File: src/rtl/sqrt_stream_if.sv
// sqrt_stream_if: radicand/tag in, root/remainder/tag out, each side valid/ready.
// slave: the root pipeline; master: the producer/consumer pair driving it.
interface sqrt_stream_if #(
  parameter int WIDTH_INPUT = 16,
  parameter int TAG_WIDTH   = 4
);
  localparam int WIDTH_OUTPUT = WIDTH_INPUT / 2 + WIDTH_INPUT % 2;

  logic                    in_valid;
  logic                    in_ready;
  logic [WIDTH_INPUT-1:0]  radicand;
  logic [TAG_WIDTH-1:0]    in_tag;
  logic                    out_valid;
  logic                    out_ready;
  logic [WIDTH_OUTPUT-1:0] root;
  logic [WIDTH_OUTPUT:0]   remainder;
  logic [TAG_WIDTH-1:0]    out_tag;

  modport slave (
    input  in_valid, radicand, in_tag, out_ready,
    output in_ready, out_valid, root, remainder, out_tag
  );

  modport master (
    output in_valid, radicand, in_tag, out_ready,
    input  in_ready, out_valid, root, remainder, out_tag
  );
endinterface

File: src/rtl/sqrt_stream.sv
// sqrt_stream: pipelined restoring integer sqrt, BITS_PER_STAGE root bits/stage.
// Ports: clk, rst_n (async low), bus (slave: radicand/tag in, root/rem/tag out).
module sqrt_stream #(
  parameter int WIDTH_INPUT    = 16,
  parameter int BITS_PER_STAGE = 1,
  parameter int TAG_WIDTH      = 4
) (
  input logic          clk,
  input logic          rst_n,
  sqrt_stream_if.slave bus
);
  localparam int WO = WIDTH_INPUT / 2 + WIDTH_INPUT % 2;
  localparam int L  = (WO + BITS_PER_STAGE - 1) / BITS_PER_STAGE;
  localparam int RW = WO + 2;
  localparam int XW = 2 * WO;

  logic [L-1:0]         vld;
  logic [L-1:0]         rdy;
  logic [L-1:0]         src_v;
  logic [WO-1:0]        rt  [L];
  logic [WO-1:0]        nrt [L];
  logic [RW-1:0]        rm  [L];
  logic [RW-1:0]        nrm [L];
  logic [XW-1:0]        rd  [L];
  logic [XW-1:0]        nrd [L];
  logic [TAG_WIDTH-1:0] tg  [L];
  logic [TAG_WIDTH-1:0] ntg [L];

  // A stage may load when some stage at or below it is empty,
  // or the consumer is taking the head result.
  always_comb begin : flow
    logic full;
    full = 1'b1;
    rdy  = '0;
    for (int k = 0; k < L; k++) begin
      full = 1'b1;
      for (int j = k; j < L; j++) begin
        full = full & vld[j];
      end
      rdy[k] = bus.out_ready | ~full;
    end
  end

  always_comb begin : datapath
    logic [WO-1:0] r;
    logic [RW-1:0] m;
    logic [XW-1:0] d;
    logic [RW+1:0] a;
    logic [RW+1:0] b;
    int            p;
    r = '0;
    m = '0;
    d = '0;
    a = '0;
    b = '0;
    p = 0;
    src_v = '0;
    for (int k = 0; k < L; k++) begin
      p = (k > 0) ? k - 1 : 0;
      if (k == 0) begin
        r = '0;
        m = '0;
        d = '0;
        d[WIDTH_INPUT-1:0] = bus.radicand;
        src_v[k] = bus.in_valid;
        ntg[k]   = bus.in_tag;
      end else begin
        r = rt[p];
        m = rm[p];
        d = rd[p];
        src_v[k] = vld[p];
        ntg[k]   = tg[p];
      end
      // Last stage stops once all WO root bits are resolved.
      for (int j = 0; j < BITS_PER_STAGE; j++) begin
        if (k * BITS_PER_STAGE + j < WO) begin
          a = {m, d[XW-1 -: 2]};
          b = {2'b00, r, 2'b01};
          r = r << 1;
          if (a >= b) begin
            m    = RW'(a - b);
            r[0] = 1'b1;
          end else begin
            m = RW'(a);
          end
          d = d << 2;
        end
      end
      nrt[k] = r;
      nrm[k] = m;
      nrd[k] = d;
    end
  end

  // Data only moves with a valid word, so the outputs stay
  // at zero after reset until the first result lands.
  always_ff @(posedge clk or negedge rst_n) begin
    if (!rst_n) begin
      vld <= '0;
      for (int k = 0; k < L; k++) begin
        rt[k] <= '0;
        rm[k] <= '0;
        rd[k] <= '0;
        tg[k] <= '0;
      end
    end else begin
      for (int k = 0; k < L; k++) begin
        if (rdy[k]) begin
          vld[k] <= src_v[k];
          if (src_v[k]) begin
            rt[k] <= nrt[k];
            rm[k] <= nrm[k];
            rd[k] <= nrd[k];
            tg[k] <= ntg[k];
          end
        end
      end
    end
  end

  assign bus.in_ready  = rdy[0];
  assign bus.out_valid = vld[L-1];
  assign bus.root      = rt[L-1];
  assign bus.remainder = rm[L-1][WO:0];
  assign bus.out_tag   = tg[L-1];
endmodule

File: src/flat_wrapper.sv
// flat-port wrapper written by rule: the top's interface ports become plain ports
module sqrt_stream_flat 
#(
  parameter int WIDTH_INPUT    = 16,
  parameter int BITS_PER_STAGE = 1,
  parameter int TAG_WIDTH      = 4
)
  (clk, rst_n, bus_in_valid, bus_radicand, bus_in_tag, bus_out_ready, bus_in_ready, bus_out_valid, bus_root, bus_remainder, bus_out_tag);
  sqrt_stream_if #(.WIDTH_INPUT(WIDTH_INPUT), .TAG_WIDTH(TAG_WIDTH)) bus_i ();
  input logic clk;
  input logic rst_n;
  input wire logic [$bits(bus_i.in_valid)-1:0] bus_in_valid;
  input wire logic [$bits(bus_i.radicand)-1:0] bus_radicand;
  input wire logic [$bits(bus_i.in_tag)-1:0] bus_in_tag;
  input wire logic [$bits(bus_i.out_ready)-1:0] bus_out_ready;
  output wire logic [$bits(bus_i.in_ready)-1:0] bus_in_ready;
  output wire logic [$bits(bus_i.out_valid)-1:0] bus_out_valid;
  output wire logic [$bits(bus_i.root)-1:0] bus_root;
  output wire logic [$bits(bus_i.remainder)-1:0] bus_remainder;
  output wire logic [$bits(bus_i.out_tag)-1:0] bus_out_tag;
  assign bus_i.in_valid = bus_in_valid;
  assign bus_i.radicand = bus_radicand;
  assign bus_i.in_tag = bus_in_tag;
  assign bus_i.out_ready = bus_out_ready;
  assign bus_in_ready = bus_i.in_ready;
  assign bus_out_valid = bus_i.out_valid;
  assign bus_root = bus_i.root;
  assign bus_remainder = bus_i.remainder;
  assign bus_out_tag = bus_i.out_tag;
  sqrt_stream #(.WIDTH_INPUT(WIDTH_INPUT), .BITS_PER_STAGE(BITS_PER_STAGE), .TAG_WIDTH(TAG_WIDTH)) u_core (.clk(clk), .rst_n(rst_n), .bus(bus_i));
endmodule
File: config.mk
export PLATFORM = ihp-sg13g2
export DESIGN_NAME = sqrt_stream_flat
export DESIGN_NICKNAME = d
export VERILOG_FILES = /design/src/rtl/sqrt_stream_if.sv /design/src/rtl/sqrt_stream.sv /design/src/flat_wrapper.sv
export SDC_FILE = /design/constraint.sdc
export NUM_CORES = 1
export LEC_CHECK = 0
export BUFFER_PORTS_ARGS = -buffer_cell sg13g2_buf_2
export CAP_MARGIN = 25
export CORE_UTILIZATION = 45
export DETAILED_ROUTE_END_ITERATION = 10
export PLACE_DENSITY = 0.75
export SLEW_MARGIN = 25
export SYNTH_ARGS = -nofsm -noshare
export SYNTH_HDL_FRONTEND = slang
export SYNTH_SLANG_ARGS = --single-unit
export TNS_END_PERCENT = 10
File: constraint.sdc
create_clock -name clk -period 2.95 [get_ports clk]
set_input_delay 0.1475 -clock clk [delete_from_list [all_inputs] [get_ports clk]]
set_output_delay 0.1475 -clock clk [all_outputs]
set_load 0.02 [all_outputs]
==> flow_summary.yaml, run 1 <==
flow_run:
  max_cap_violations: 0
critical_path:
  slowest_stage: "and4_1"
  critPathRequiredTime_ns: 3.21
  r2r_end: "u_core.nrd[92]"
  path_class: "flop to flop"
  worstPathMaxFanout: 8
  reg2regPathDepth: 8
  worst-path-stages: 8
  slowest_delay_ns: 0.28
  crit_buf_inv: 2
  critPathLaunchType: "flop"
  worst_path_most_repeated_cell: "buf_1"
  cp_cell_sequence: "nand3b_1, nor2_1, and4_1, nand2_1, and2_1, buf_1, buf_1, mux2_1"
  rr_startpoint: "u_core.vld[6]"
  critical_path_arrival_ns: 2.10
  r2r_setup_slack_ns: 1.10
  end_kind: "flop"
  cp_top_family: "simple AND/OR/NAND/NOR gates"
synthesis:
  synth.top_cell.area_share_pct: 55.7
  yosys_register_bits: 197
  syn_area_per_cell_um2: 19.6
  ys_seq_area_share_pct: 55.7
  synth_flop_cell: "dfrbpq_1"
  yosysTopAreaCell: "dfrbpq_1"
  yosys_warnings: 1
  synth.net_count: 907
  yosysMostFrequentCell: "dfrbpq_1"
  synth_common_cells: "dfrbpq_1 (197), mux2_1 (127), o21ai_1 (87)"
  synth_area_um2: 17300
  synth_area_leaders: "dfrbpq_1 (56%), mux2_1 (13%), o21ai_1 (4.6%)"
  ys_types: 36
  synth_cells: 883
place:
  hpwl_um: 16700
  portBuffers: 46
  place_congestion: 0.497
sta:
  slew_headroom_pct: 82.8
  setup_tns_ns: 0
  maxSlewViolCount: 0
  hold_viol: 0
  clock_skew_ns: 0.00627
  period_share_pct: 62.6
  finalSetupViolations: 0
  fmax_ghz: 0.542
  drv_fanout: 1
  period_needed_ns: 1.85
  grt_setup_unrepaired: "no"
  worstMarginPinSlew_ns: 0.430
clocking:
  cts_buffer_depth: 3
  insertion_delay_ns: 0.37
  clk_pin_slew_ns: 0.03
  clock-root-buffer: "buf_8"
  cts-buffers-inserted: 49
  cts_sinks: 197
  cts-htree-levels: 5
  cts_tree: "built"
  cts_setup_buffers: 0
floorplan:
  dieArea_um2: 53500
  start_util_pct: 45.9
  ios: 47
  die_w_um: 231
  die_h_um: 231
  coreArea_um2: 37800
  rows: 51
  n_tap_cell: 0
detailed_routing:
  initialDrtViolationCount: 293
  vias: 6135
  wl_per_cell_um: 22.8
  dr.pass1.iters: 4
  wirelength_um: 22900
  drc: 0
  ant_nets: 0
  viasPerCell: 6.12
min_path:
  min_path_cells: 3
  hold_path.class: "input pin to flop"
  hold_end: "u_core.vld[7]"
  hold_start: "bus_out_ready"
cells_and_area:
  drive_above_1_share_pct: 10.3
  nets: 1024
  fillerInstances: 1983
  finish.utilization_pct: 51.6
  diodes: 0
  syn2layout_area_growth_pct: 12.4
global_routing:
  grt_pass1_wl_um: 37900
  grt_overflow_total: 0
  antenna_found_initial: 0
  grt.total_usage_pct: 5.81
  grt_pass1_vias: 6197
  grt_max_degree: 17
run_status:
  violations: "max-fanout violations"
  outcome: "finished with violations"
power_and_ir_drop:
  finalPower_mw: 10.9
  p_leak_nw: 1290
  peakVddDrop_mv: 7.33
  p_per_area_nw_per_um2: 558
-- where the power goes --
group / total (mW) / internal [mW] / switching (mW)
registers: 5.56 / 5.00 / 0.560
logic: 2.94 / 1.55 / 1.39
clock network: 2.38 / 1.61 / 0.770
total: 10.9 / 8.16 / 2.72
-- per-stage QoR --
step | instance area (µm²) | cells | hold slack (ns) | setup WS (ns)
floorplan | 17300 | 883 | 0.244 | 1.42
global placement | 17600 | 926 | 0.272 | 1.16
detailed placement | 17600 | 926 | 0.280 | 1.11
CTS | 19500 | 1003 | 0.00422 | 1.09
global route | 19500 | 1003 | 0.00189 | 0.897
finish | 19500 | 1003 | 0.0241 | 1.10
-- layer usage --
metal   global-route usage (%)  routed length [µm]
Metal5                       0                   0
Metal4                  0.0486                 280
Metal3                    8.81                9530
Metal2                    15.1               13100
-- repair_timing --
item | 4_1_cts | 5_1_grt
endpoints found under the setup margin | 0 | 0
gates resized for setup | 0 | 0
endpoints found under the hold margin | 25 | 0
hold buffers | 23 | 0
-- how the worst max path moves through the flow --
stage	startpoint	slack (ns)	to
floorplan	u_core.vld[7]	1.42	u_core.rd[126]
global placement	bus_out_ready	1.16	u_core.nrd[94]
detailed placement	bus_out_ready	1.11	u_core.nrd[92]
CTS	u_core.vld[6]	1.09	u_core.nrd[94]
global route	u_core.vld[6]	0.90	u_core.rm[49]
finish	u_core.vld[6]	1.10	u_core.nrd[92]
-- tightest hold or removal path, delay by kind of cell --
kind,cells,cell delay (ns)
AND/OR/NAND/NOR,2,0.15
buffers and inverters,1,0.06
-- registers in the layout (all words and copies together), names as in the netlist --
name and cells:
u_core.vld 8, u_core.ntg 28, u_core.datapath.a 12, u_core.rm 46, u_core.rd 12, u_core.datapath.b 7, u_core.nrd 42, u_core.bus.out_tag 4
u_core.bus.remainder 9, u_core.bus.root 8, u_core.nrt 21
-- layout make-up --
cell class / count / area [µm²] / share of cell area (%)
clock buffer: 49 / 1500 / 7.72
clock inverter: 5 / 27.2 / 0.140
sequential: 197 / 9650 / 49.5
multi-input combinational: 592 / 6900 / 35.4
inverter: 26 / 142 / 0.726
timing repair buffer: 134 / 1260 / 6.49
-- layout by cell type (no fill, tap or decap), drive strengths merged, types with 6 or more instances in the layout --
| cell type | instances |
|---|---|
| or2 | 8 |
| nand2 | 71 |
| or4 | 6 |
| and2 | 16 |
| mux2 | 129 |
| nand2b | 36 |
| buf | 160 |
| nand3 | 18 |
| a21oi | 33 |
| a22oi | 7 |
| nor2 | 36 |
| nor4 | 8 |
| xor2 | 17 |
| dlygate4sd3 | 23 |
| dfrbpq | 197 |
| or3 | 6 |
| nor3 | 25 |
| a21o | 10 |
| nor2b | 15 |
| a221oi | 7 |
| o21ai | 87 |
| inv | 31 |
| xnor2 | 40 |
-- cells by family (layout without fill, tap and decap cells) --
family	count (synthesis)	in the layout	synth area share (%)
flops	197	197	55.7
xor+xnor	57	57	4.77
simple gates	262	262	13.5
mux	129	129	13.5
buf+inv	94	214	4.51
compound gates	144	144	8.07
Power figures use the tool's default switching activity.
==> inputs of run 2 (changes only) <==
--- a/config.mk
+++ b/config.mk
@@ -5,6 +5,7 @@
 export SDC_FILE = /design/constraint.sdc
 export NUM_CORES = 1
 export LEC_CHECK = 0
+export ABC_AREA = 1
 export BUFFER_PORTS_ARGS = -buffer_cell sg13g2_buf_2
 export CAP_MARGIN = 25
 export CORE_UTILIZATION = 45
==> constraint.sdc (replaced) <==
create_clock -name clk -period 1.7 [get_ports clk]
set_input_delay 0.085 -clock clk [delete_from_list [all_inputs] [get_ports clk]]
set_output_delay 0.085 -clock clk [all_outputs]
set_load 0.02 [all_outputs]
==> run 2 against run 1 <==
Compared with the run above:
- the run still ends with max-fanout violations unresolved
- area after synthesis fell by 3.8%
- non-clock buffer count rose by 62
- hold slack improved by 0.057 ns
==> flow_summary.yaml, run 2 <==
run_status:
  outcome: "finished with violations"
  violations: "max-fanout violations"
sta:
  drv_fanout: 1
  worstMarginPinSlew_ns: 0.337
  finalSetupViolations: 0
  hold_viol: 0
  period_share_pct: 95.4
  setup_tns_ns: 0
  maxSlewViolCount: 0
  fmax_ghz: 0.617
  holdWs_ns: 0.0808
  period_needed_ns: 1.62
  grt_setup_unrepaired: "yes"
  slew_headroom_pct: 86.6
  clock_skew_ns: 0.00525
power_and_ir_drop:
  switching_share_pct: 26.7
  clkPwrFrac_pct: 20.5
  seqPwrFrac_pct: 48.8
  finalPower_mw: 20.0
  p_per_area_nw_per_um2: 1010
  combPwrFrac_pct: 30.7
  power_switching_mw: 5.34
  internal-power_mw: 14.7
  peakVddDrop_mv: 21.1
  p_leak_nw: 1190
critical_path:
  slowest_delay_ns: 0.36
  critPathRequiredTime_ns: 1.62
  worst-path-stages: 16
  worst_path_most_repeated_cell: "nor2_2"
  cp_cell_sequence: "dlygate4sd3_1, buf_2, nand2b_1, nor2_2, inv_2, nor2_2, inv_2, nor2_2, inv_2, nor2_2, inv_2, nor2_2, inv_2, nor2_2, nand2_2, buf_8"
  cp_top_family: "buffers and inverters"
  worstPathMaxFanout: 3
  critical_path_arrival_ns: 1.54
  crit_buf_inv: 8
  slowest_stage: "dlygate4sd3_1"
  end_kind: "output pin"
  critPathLaunchType: "input pin"
  path_class: "input pin to output pin"
  reg2regPathDepth: 20
clocking:
  cts_buffer_depth: 3
  cts_tree: "built"
  cts_sinks: 197
  clk_pin_slew_ns: 0.03
  insertion_delay_ns: 0.37
  clock-root-buffer: "buf_8"
  cts-htree-levels: 5
  cts-buffers-inserted: 49
synthesis:
  synth_flop_cell: "dfrbpq_1"
  yosys_warnings: 1
  yosysTopAreaCell: "dfrbpq_1"
  syn_area_per_cell_um2: 18.0
  synth.net_count: 949
  ys_seq_area_share_pct: 57.9
  synth_area_leaders: "dfrbpq_1 (58%), mux2_1 (7.8%), nand2_1 (6.8%)"
  yosysMostFrequentCell: "dfrbpq_1"
  synth-simple-area-share_pct: 13.6
  synthXorXnorAreaFrac_pct: 5.66
  ys_types: 29
  synth_compound_area_share_pct: 8.99
  synth_cells: 925
  synth_area_um2: 16700
  muxShareOfSynthArea_pct: 7.95
  synth.top_cell.area_share_pct: 57.9
  synth_common_cells: "dfrbpq_1 (197), nand2_1 (156), o21ai_1 (112)"
  synth_comb_area_leader: "simple AND/OR/NAND/NOR gates"
  yosys_register_bits: 197
cells_and_area:
  multiInputGateArea_um2: 6110
  drive_above_1_share_pct: 17.5
  fillerInstances: 1858
  syn2layout_area_growth_pct: 18.6
  layout_common_cells: "dfrbpq_1 (191), nand2_1 (144), o21ai_1 (112)"
  diodes: 0
  largest_reg_flops: 46
  regArea_um2: 9660
  stdcell_area_um2: 19800
  layout_commonest_cell: "dfrbpq_1"
  nets: 1155
  regMostFlops: "u_core.rm"
floorplan:
  rows: 50
  ios: 47
  coreArea_um2: 36300
  die_w_um: 228
  die_h_um: 228
  dieArea_um2: 51800
  n_tap_cell: 0
  start_util_pct: 46.0
min_path:
  hold_path.class: "input pin to async pin"
place:
  dpl-instance-area_um2: 17500
  portBuffers: 46
  hpwl_um: 15700
  place_congestion: 0.493
detailed_routing:
  dr.pass1.iters: 4
  drc: 0
  drt-metal2-wl_um: 12600
  wirelength_um: 22000
  ant_nets: 0
  metal3_length_um: 8970
  viasPerCell: 5.42
  route.metal4.wl_um: 468
  initialDrtViolationCount: 234
  wl_per_cell_um: 19.4
  vias: 6149
global_routing:
  grt_pass1_wl_um: 35800
  grt_pass1_vias: 6197
  grt_overflow_total: 0
  grt.total_usage_pct: 5.70
  grt_max_degree: 17
  antenna_found_initial: 0
flow_run:
  max_cap_violations: 0
## run 2: cell count changes after synthesis, moves of 13 or more
| cell | change |
|---|---|
| nand2_2 | +23 |
| mux2_1 | -55 |
| nand2b_1 | -32 |
| nor3_1 | -23 |
| buf_1 | -18 |
| nand2_1 | +85 |
| xnor2_1 | +24 |
| o21ai_1 | +25 |
| xor2_1 | -16 |
| nor2_1 | +13 |
| and2_1 | -16 |
| inv_1 | +76 |
## run 2: final timing paths
kind / start / end / slack [ns]
max in group asynchronous: rst_n / u_core.vld[1] / 1.10
worst min register to register: u_core.rm[58] / u_core.rm[58] / 0.28
worst max-delay path: bus_out_ready / bus_in_ready / 0.08
worst max register to register: u_core.datapath.a[1] / u_core.bus.remainder[1] / 0.08
worst min-delay path: rst_n / u_core.nrt[13] / 0.08
min in group clk: bus_radicand[1] / u_core.nrd[101] / 0.27
## run 2: power by group through the flow
| stage | registers [mW] | clock network (mW) | logic (mW) |
|---|---|---|---|
| 6_report | 9.78 | 4.10 | 6.16 |
| 5_1_grt | 9.97 | 4.36 | 6.90 |
| 4_1_cts | 9.79 | 4.16 | 5.72 |
| 3_5_place_dp | 9.83 | 0 | 5.59 |
| 3_3_place_gp | 9.79 | 0 | 5.49 |
| 2_1_floorplan | 9.67 | 0 | 4.55 |
## run 2: metal layers
metal	up-vias	global-route usage (%)	share of wire, %
Metal1	3557	-	-
Metal2	2524	14.3	57
Metal3	68	8.98	41
Metal4	0	0.0338	2.1
Metal5	-	0	0
## run 2: area by class of cell
class / instances / area share (%)
clock inverters: 5 / 0.138
repair buffers: 196 / 9.39
multi-input cells: 580 / 30.9
inverters: 107 / 3.11
clock buffers: 49 / 7.61
flip-flops and latches: 197 / 48.9
## run 2: logic make-up after synthesis
group | Yosys count
xor+xnor | 65
compound gates | 162
simple gates | 280
buf+inv | 148
flops | 197
mux | 73
## run 2: per-stage QoR
step	std cells	setup slack [ns]	utilization, %
after floorplan	925	0.168	-
after global placement	1028	0.0166	48.2
after detailed placement	1028	-0.00430	48.2
after CTS	1106	0.00329	53.4
after global routing	1134	-0.0916	54.5
final	1134	0.0780	54.5
## run 2: timing repair
| action | CTS | global route |
|---|---|---|
| setup buffers | 2 | 28 |
| endpoints found under the setup margin | 10 | 69 |
| endpoints found under the hold margin | 22 | 0 |
| pin swaps | 0 | 18 |
| hold buffers | 22 | 0 |
| resized for setup | 4 | 48 |
==> inputs of run 3 (changes only) <==
--- a/config.mk
+++ b/config.mk
@@ -8,9 +8,9 @@
 export ABC_AREA = 1
 export BUFFER_PORTS_ARGS = -buffer_cell sg13g2_buf_2
 export CAP_MARGIN = 25
-export CORE_UTILIZATION = 45
+export CORE_UTILIZATION = 50
 export DETAILED_ROUTE_END_ITERATION = 10
-export PLACE_DENSITY = 0.75
+export PLACE_DENSITY = 0.7
 export SLEW_MARGIN = 25
 export SYNTH_ARGS = -nofsm -noshare
 export SYNTH_HDL_FRONTEND = slang
==> run 3 against run 2 <==
Compared with the run above:
- die area is 8.5% lower
- highest routed layer unchanged
- critical path type is now flop to flop
- sequential power hardly changed
- critical endpoint is now u_core.rm[25]
- the run still ends with max-fanout violations unresolved
- clock-buffer cell count stayed put
==> flow_summary.yaml, run 3 (same netlist as run 2, synthesis figures left out) <==
critical_path:
  reg2regPathDepth: 17
  cp_top_family: "simple AND/OR/NAND/NOR gates"
  worst_path_most_repeated_cell: "nand2_2"
  slowest_delay_ns: 0.19
  slowest_stage: "dfrbpq_2"
  crit_buf_inv: 1
  path_class: "flop to flop"
  rr_startpoint: "u_core.rm[30]"
  worstPathMaxFanout: 5
  r2r_end: "u_core.rm[25]"
  r2r_setup_slack_ns: 0.08
  cp_cell_sequence: "xnor2_1, nand2_2, nand2_2, nand2_2, nand2_2, nand2_2, nand2_2, nand2_1, nand2_2, nand2_2, nand3_1, nor2_2, nand3_1, buf_2, a21oi_1, o21ai_1, o21ai_1"
  critical_path_arrival_ns: 1.86
  end_kind: "flop"
  critPathRequiredTime_ns: 1.94
  critPathLaunchType: "flop"
global_routing:
  grt.total_usage_pct: 6.30
  grt_overflow_total: 0
  grt_pass1_vias: 6078
  antenna_found_initial: 0
  grt_max_degree: 17
  grt_pass1_wl_um: 36200
sta:
  worstMarginPinSlew_ns: 0.374
  drv_fanout: 1
  maxSlewViolCount: 0
  finalSetupViolations: 0
  hold_viol: 0
  fmax_ghz: 0.616
  clock_skew_ns: 0.0155
  worst_slack_ns: 0.0757
  slew_headroom_pct: 85.1
  period_needed_ns: 1.62
  grt_setup_unrepaired: "yes"
  period_share_pct: 95.5
clocking:
  insertion_delay_ns: 0.38
  clock-root-buffer: "buf_8"
  cts_buffer_depth: 3
  cts_sinks: 197
  cts-buffers-inserted: 49
  clk_pin_slew_ns: 0.03
  cts_tree: "built"
  cts-htree-levels: 5
cells_and_area:
  diodes: 0
  finish.utilization_pct: 61.2
  drive_above_1_share_pct: 16.7
  syn2layout_area_growth_pct: 18.5
  layout_common_cells: "dfrbpq_1 (192), nand2_1 (142), o21ai_1 (112)"
  regMostFlops: "u_core.rm"
  nets: 1159
  largest_reg_flops: 46
  fillerInstances: 1605
  layout_commonest_cell: "dfrbpq_1"
power_and_ir_drop:
  clkPwrFrac_pct: 20.7
  seqPwrFrac_pct: 49.0
  power_switching_mw: 5.27
  finalPower_mw: 19.9
  p_per_area_nw_per_um2: 1010
  peakVddDrop_mv: 18.7
  switching_share_pct: 26.5
  p_leak_nw: 929
  internal-power_mw: 14.6
  combPwrFrac_pct: 30.3
place:
  hpwl_um: 16200
  dp_slack_ns: -0.0382
  place_congestion: 0.499
  portBuffers: 46
floorplan:
  coreArea_um2: 32300
  die_w_um: 218
  dieArea_um2: 47400
  ios: 47
  n_tap_cell: 0
  die_h_um: 218
  rows: 47
  start_util_pct: 51.6
min_path:
  hold_end: "u_core.vld[0]"
  hold_start: "bus_in_valid"
  hold_path.class: "input pin to flop"
  min_path_cells: 4
detailed_routing:
  drc: 0
  wirelength_um: 21900
  dr.pass1.iters: 4
  wl_per_cell_um: 19.3
  initialDrtViolationCount: 208
  ant_nets: 0
  viasPerCell: 5.31
  vias: 6045
flow_run:
  max_cap_violations: 0
run_status:
  violations: "max-fanout violations"
  outcome: "finished with violations"
## run 3: changes by cell type in the layout (fill, tap and decap cells not counted), moves of 2 or more
| cell | delta |
|---|---|
| inv_1 | +4 |
| nand2_2 | +2 |
| inv_2 | -3 |
| nand2_1 | -2 |
| buf_1 | +8 |
| a21oi_2 | -4 |
| buf_4 | -4 |
| a21oi_1 | +4 |
## run 3: timing repair
item,in CTS,in global routing
setup endpoints to repair,3,70
setup buffers,1,18
hold buffers,22,0
hold endpoints to repair,25,0
pin swaps,0,15
gates cloned,0,0
resized for setup,1,40
## run 3: power by group through the flow
stage	Combinational (mW)	Sequential, mW	Clock (mW)
after floorplan	4.55	9.67	0
after global placement	5.53	9.80	0
after detailed placement	5.64	9.83	0
after CTS	5.73	9.78	4.19
after global routing	6.81	9.96	4.39
final	6.04	9.76	4.12
## run 3: final cells by class
type / count / area (µm²) / share of cell area, %
Inverter: 107 / 604 / 3.06
Sequential cell: 197 / 9660 / 48.9
Clock inverter: 5 / 27.2 / 0.138
Multi-Input combinational cell: 580 / 6110 / 30.9
Clock buffer: 49 / 1500 / 7.61
Timing Repair Buffer: 200 / 1870 / 9.46
## run 3: worst register-to-register path, delay by kind of cell, from the launching register on
kind	cells	stage delay (ns)
AND/OR/NAND/NOR	12	0.82
XOR/XNOR	1	0.13
AO/OA/AOI/OAI	3	0.22
flip-flops	1	0.19
buffers and inverters	1	0.14
## run 3: worst max path at each step
stage,to,depth (start not counted),slack (ns),startpoint
after floorplan,u_core.rd[127],16,0.17,u_core.vld[7]
after global placement,u_core.rm[28],18,-0.02,u_core.rd[62]
after detailed placement,u_core.rm[28],18,-0.04,u_core.rd[62]
after CTS,u_core.datapath.a[7],17,-0.006,u_core.nrt[9]
after global routing,u_core.rm[25],17,-0.06,u_core.rm[30]
final,u_core.rm[25],17,0.08,u_core.rm[30]
## run 3: stage by stage
step | cell area, µm² | setup TNS [ns] | hold slack (ns) | std cells
6_report | 19800 | 0 | 0.0547 | 1138
2_1_floorplan | 16700 | 0 | 0.182 | 925
4_1_cts | 19500 | -0.00773 | 0.0245 | 1120
3_3_place_gp | 17600 | -0.0221 | 0.260 | 1043
5_1_grt | 19800 | -0.267 | 0.0273 | 1138
3_5_place_dp | 17600 | -0.0382 | 0.262 | 1043
## run 3: routing by layer
layer | track usage (%) | vias up | wire [µm]
Metal5 | 0 | - | 0
Metal4 | 0 | 0 | 261
Metal3 | 9.38 | 40 | 8620
Metal2 | 16.6 | 2415 | 13000
Metal1 | - | 3590 | -
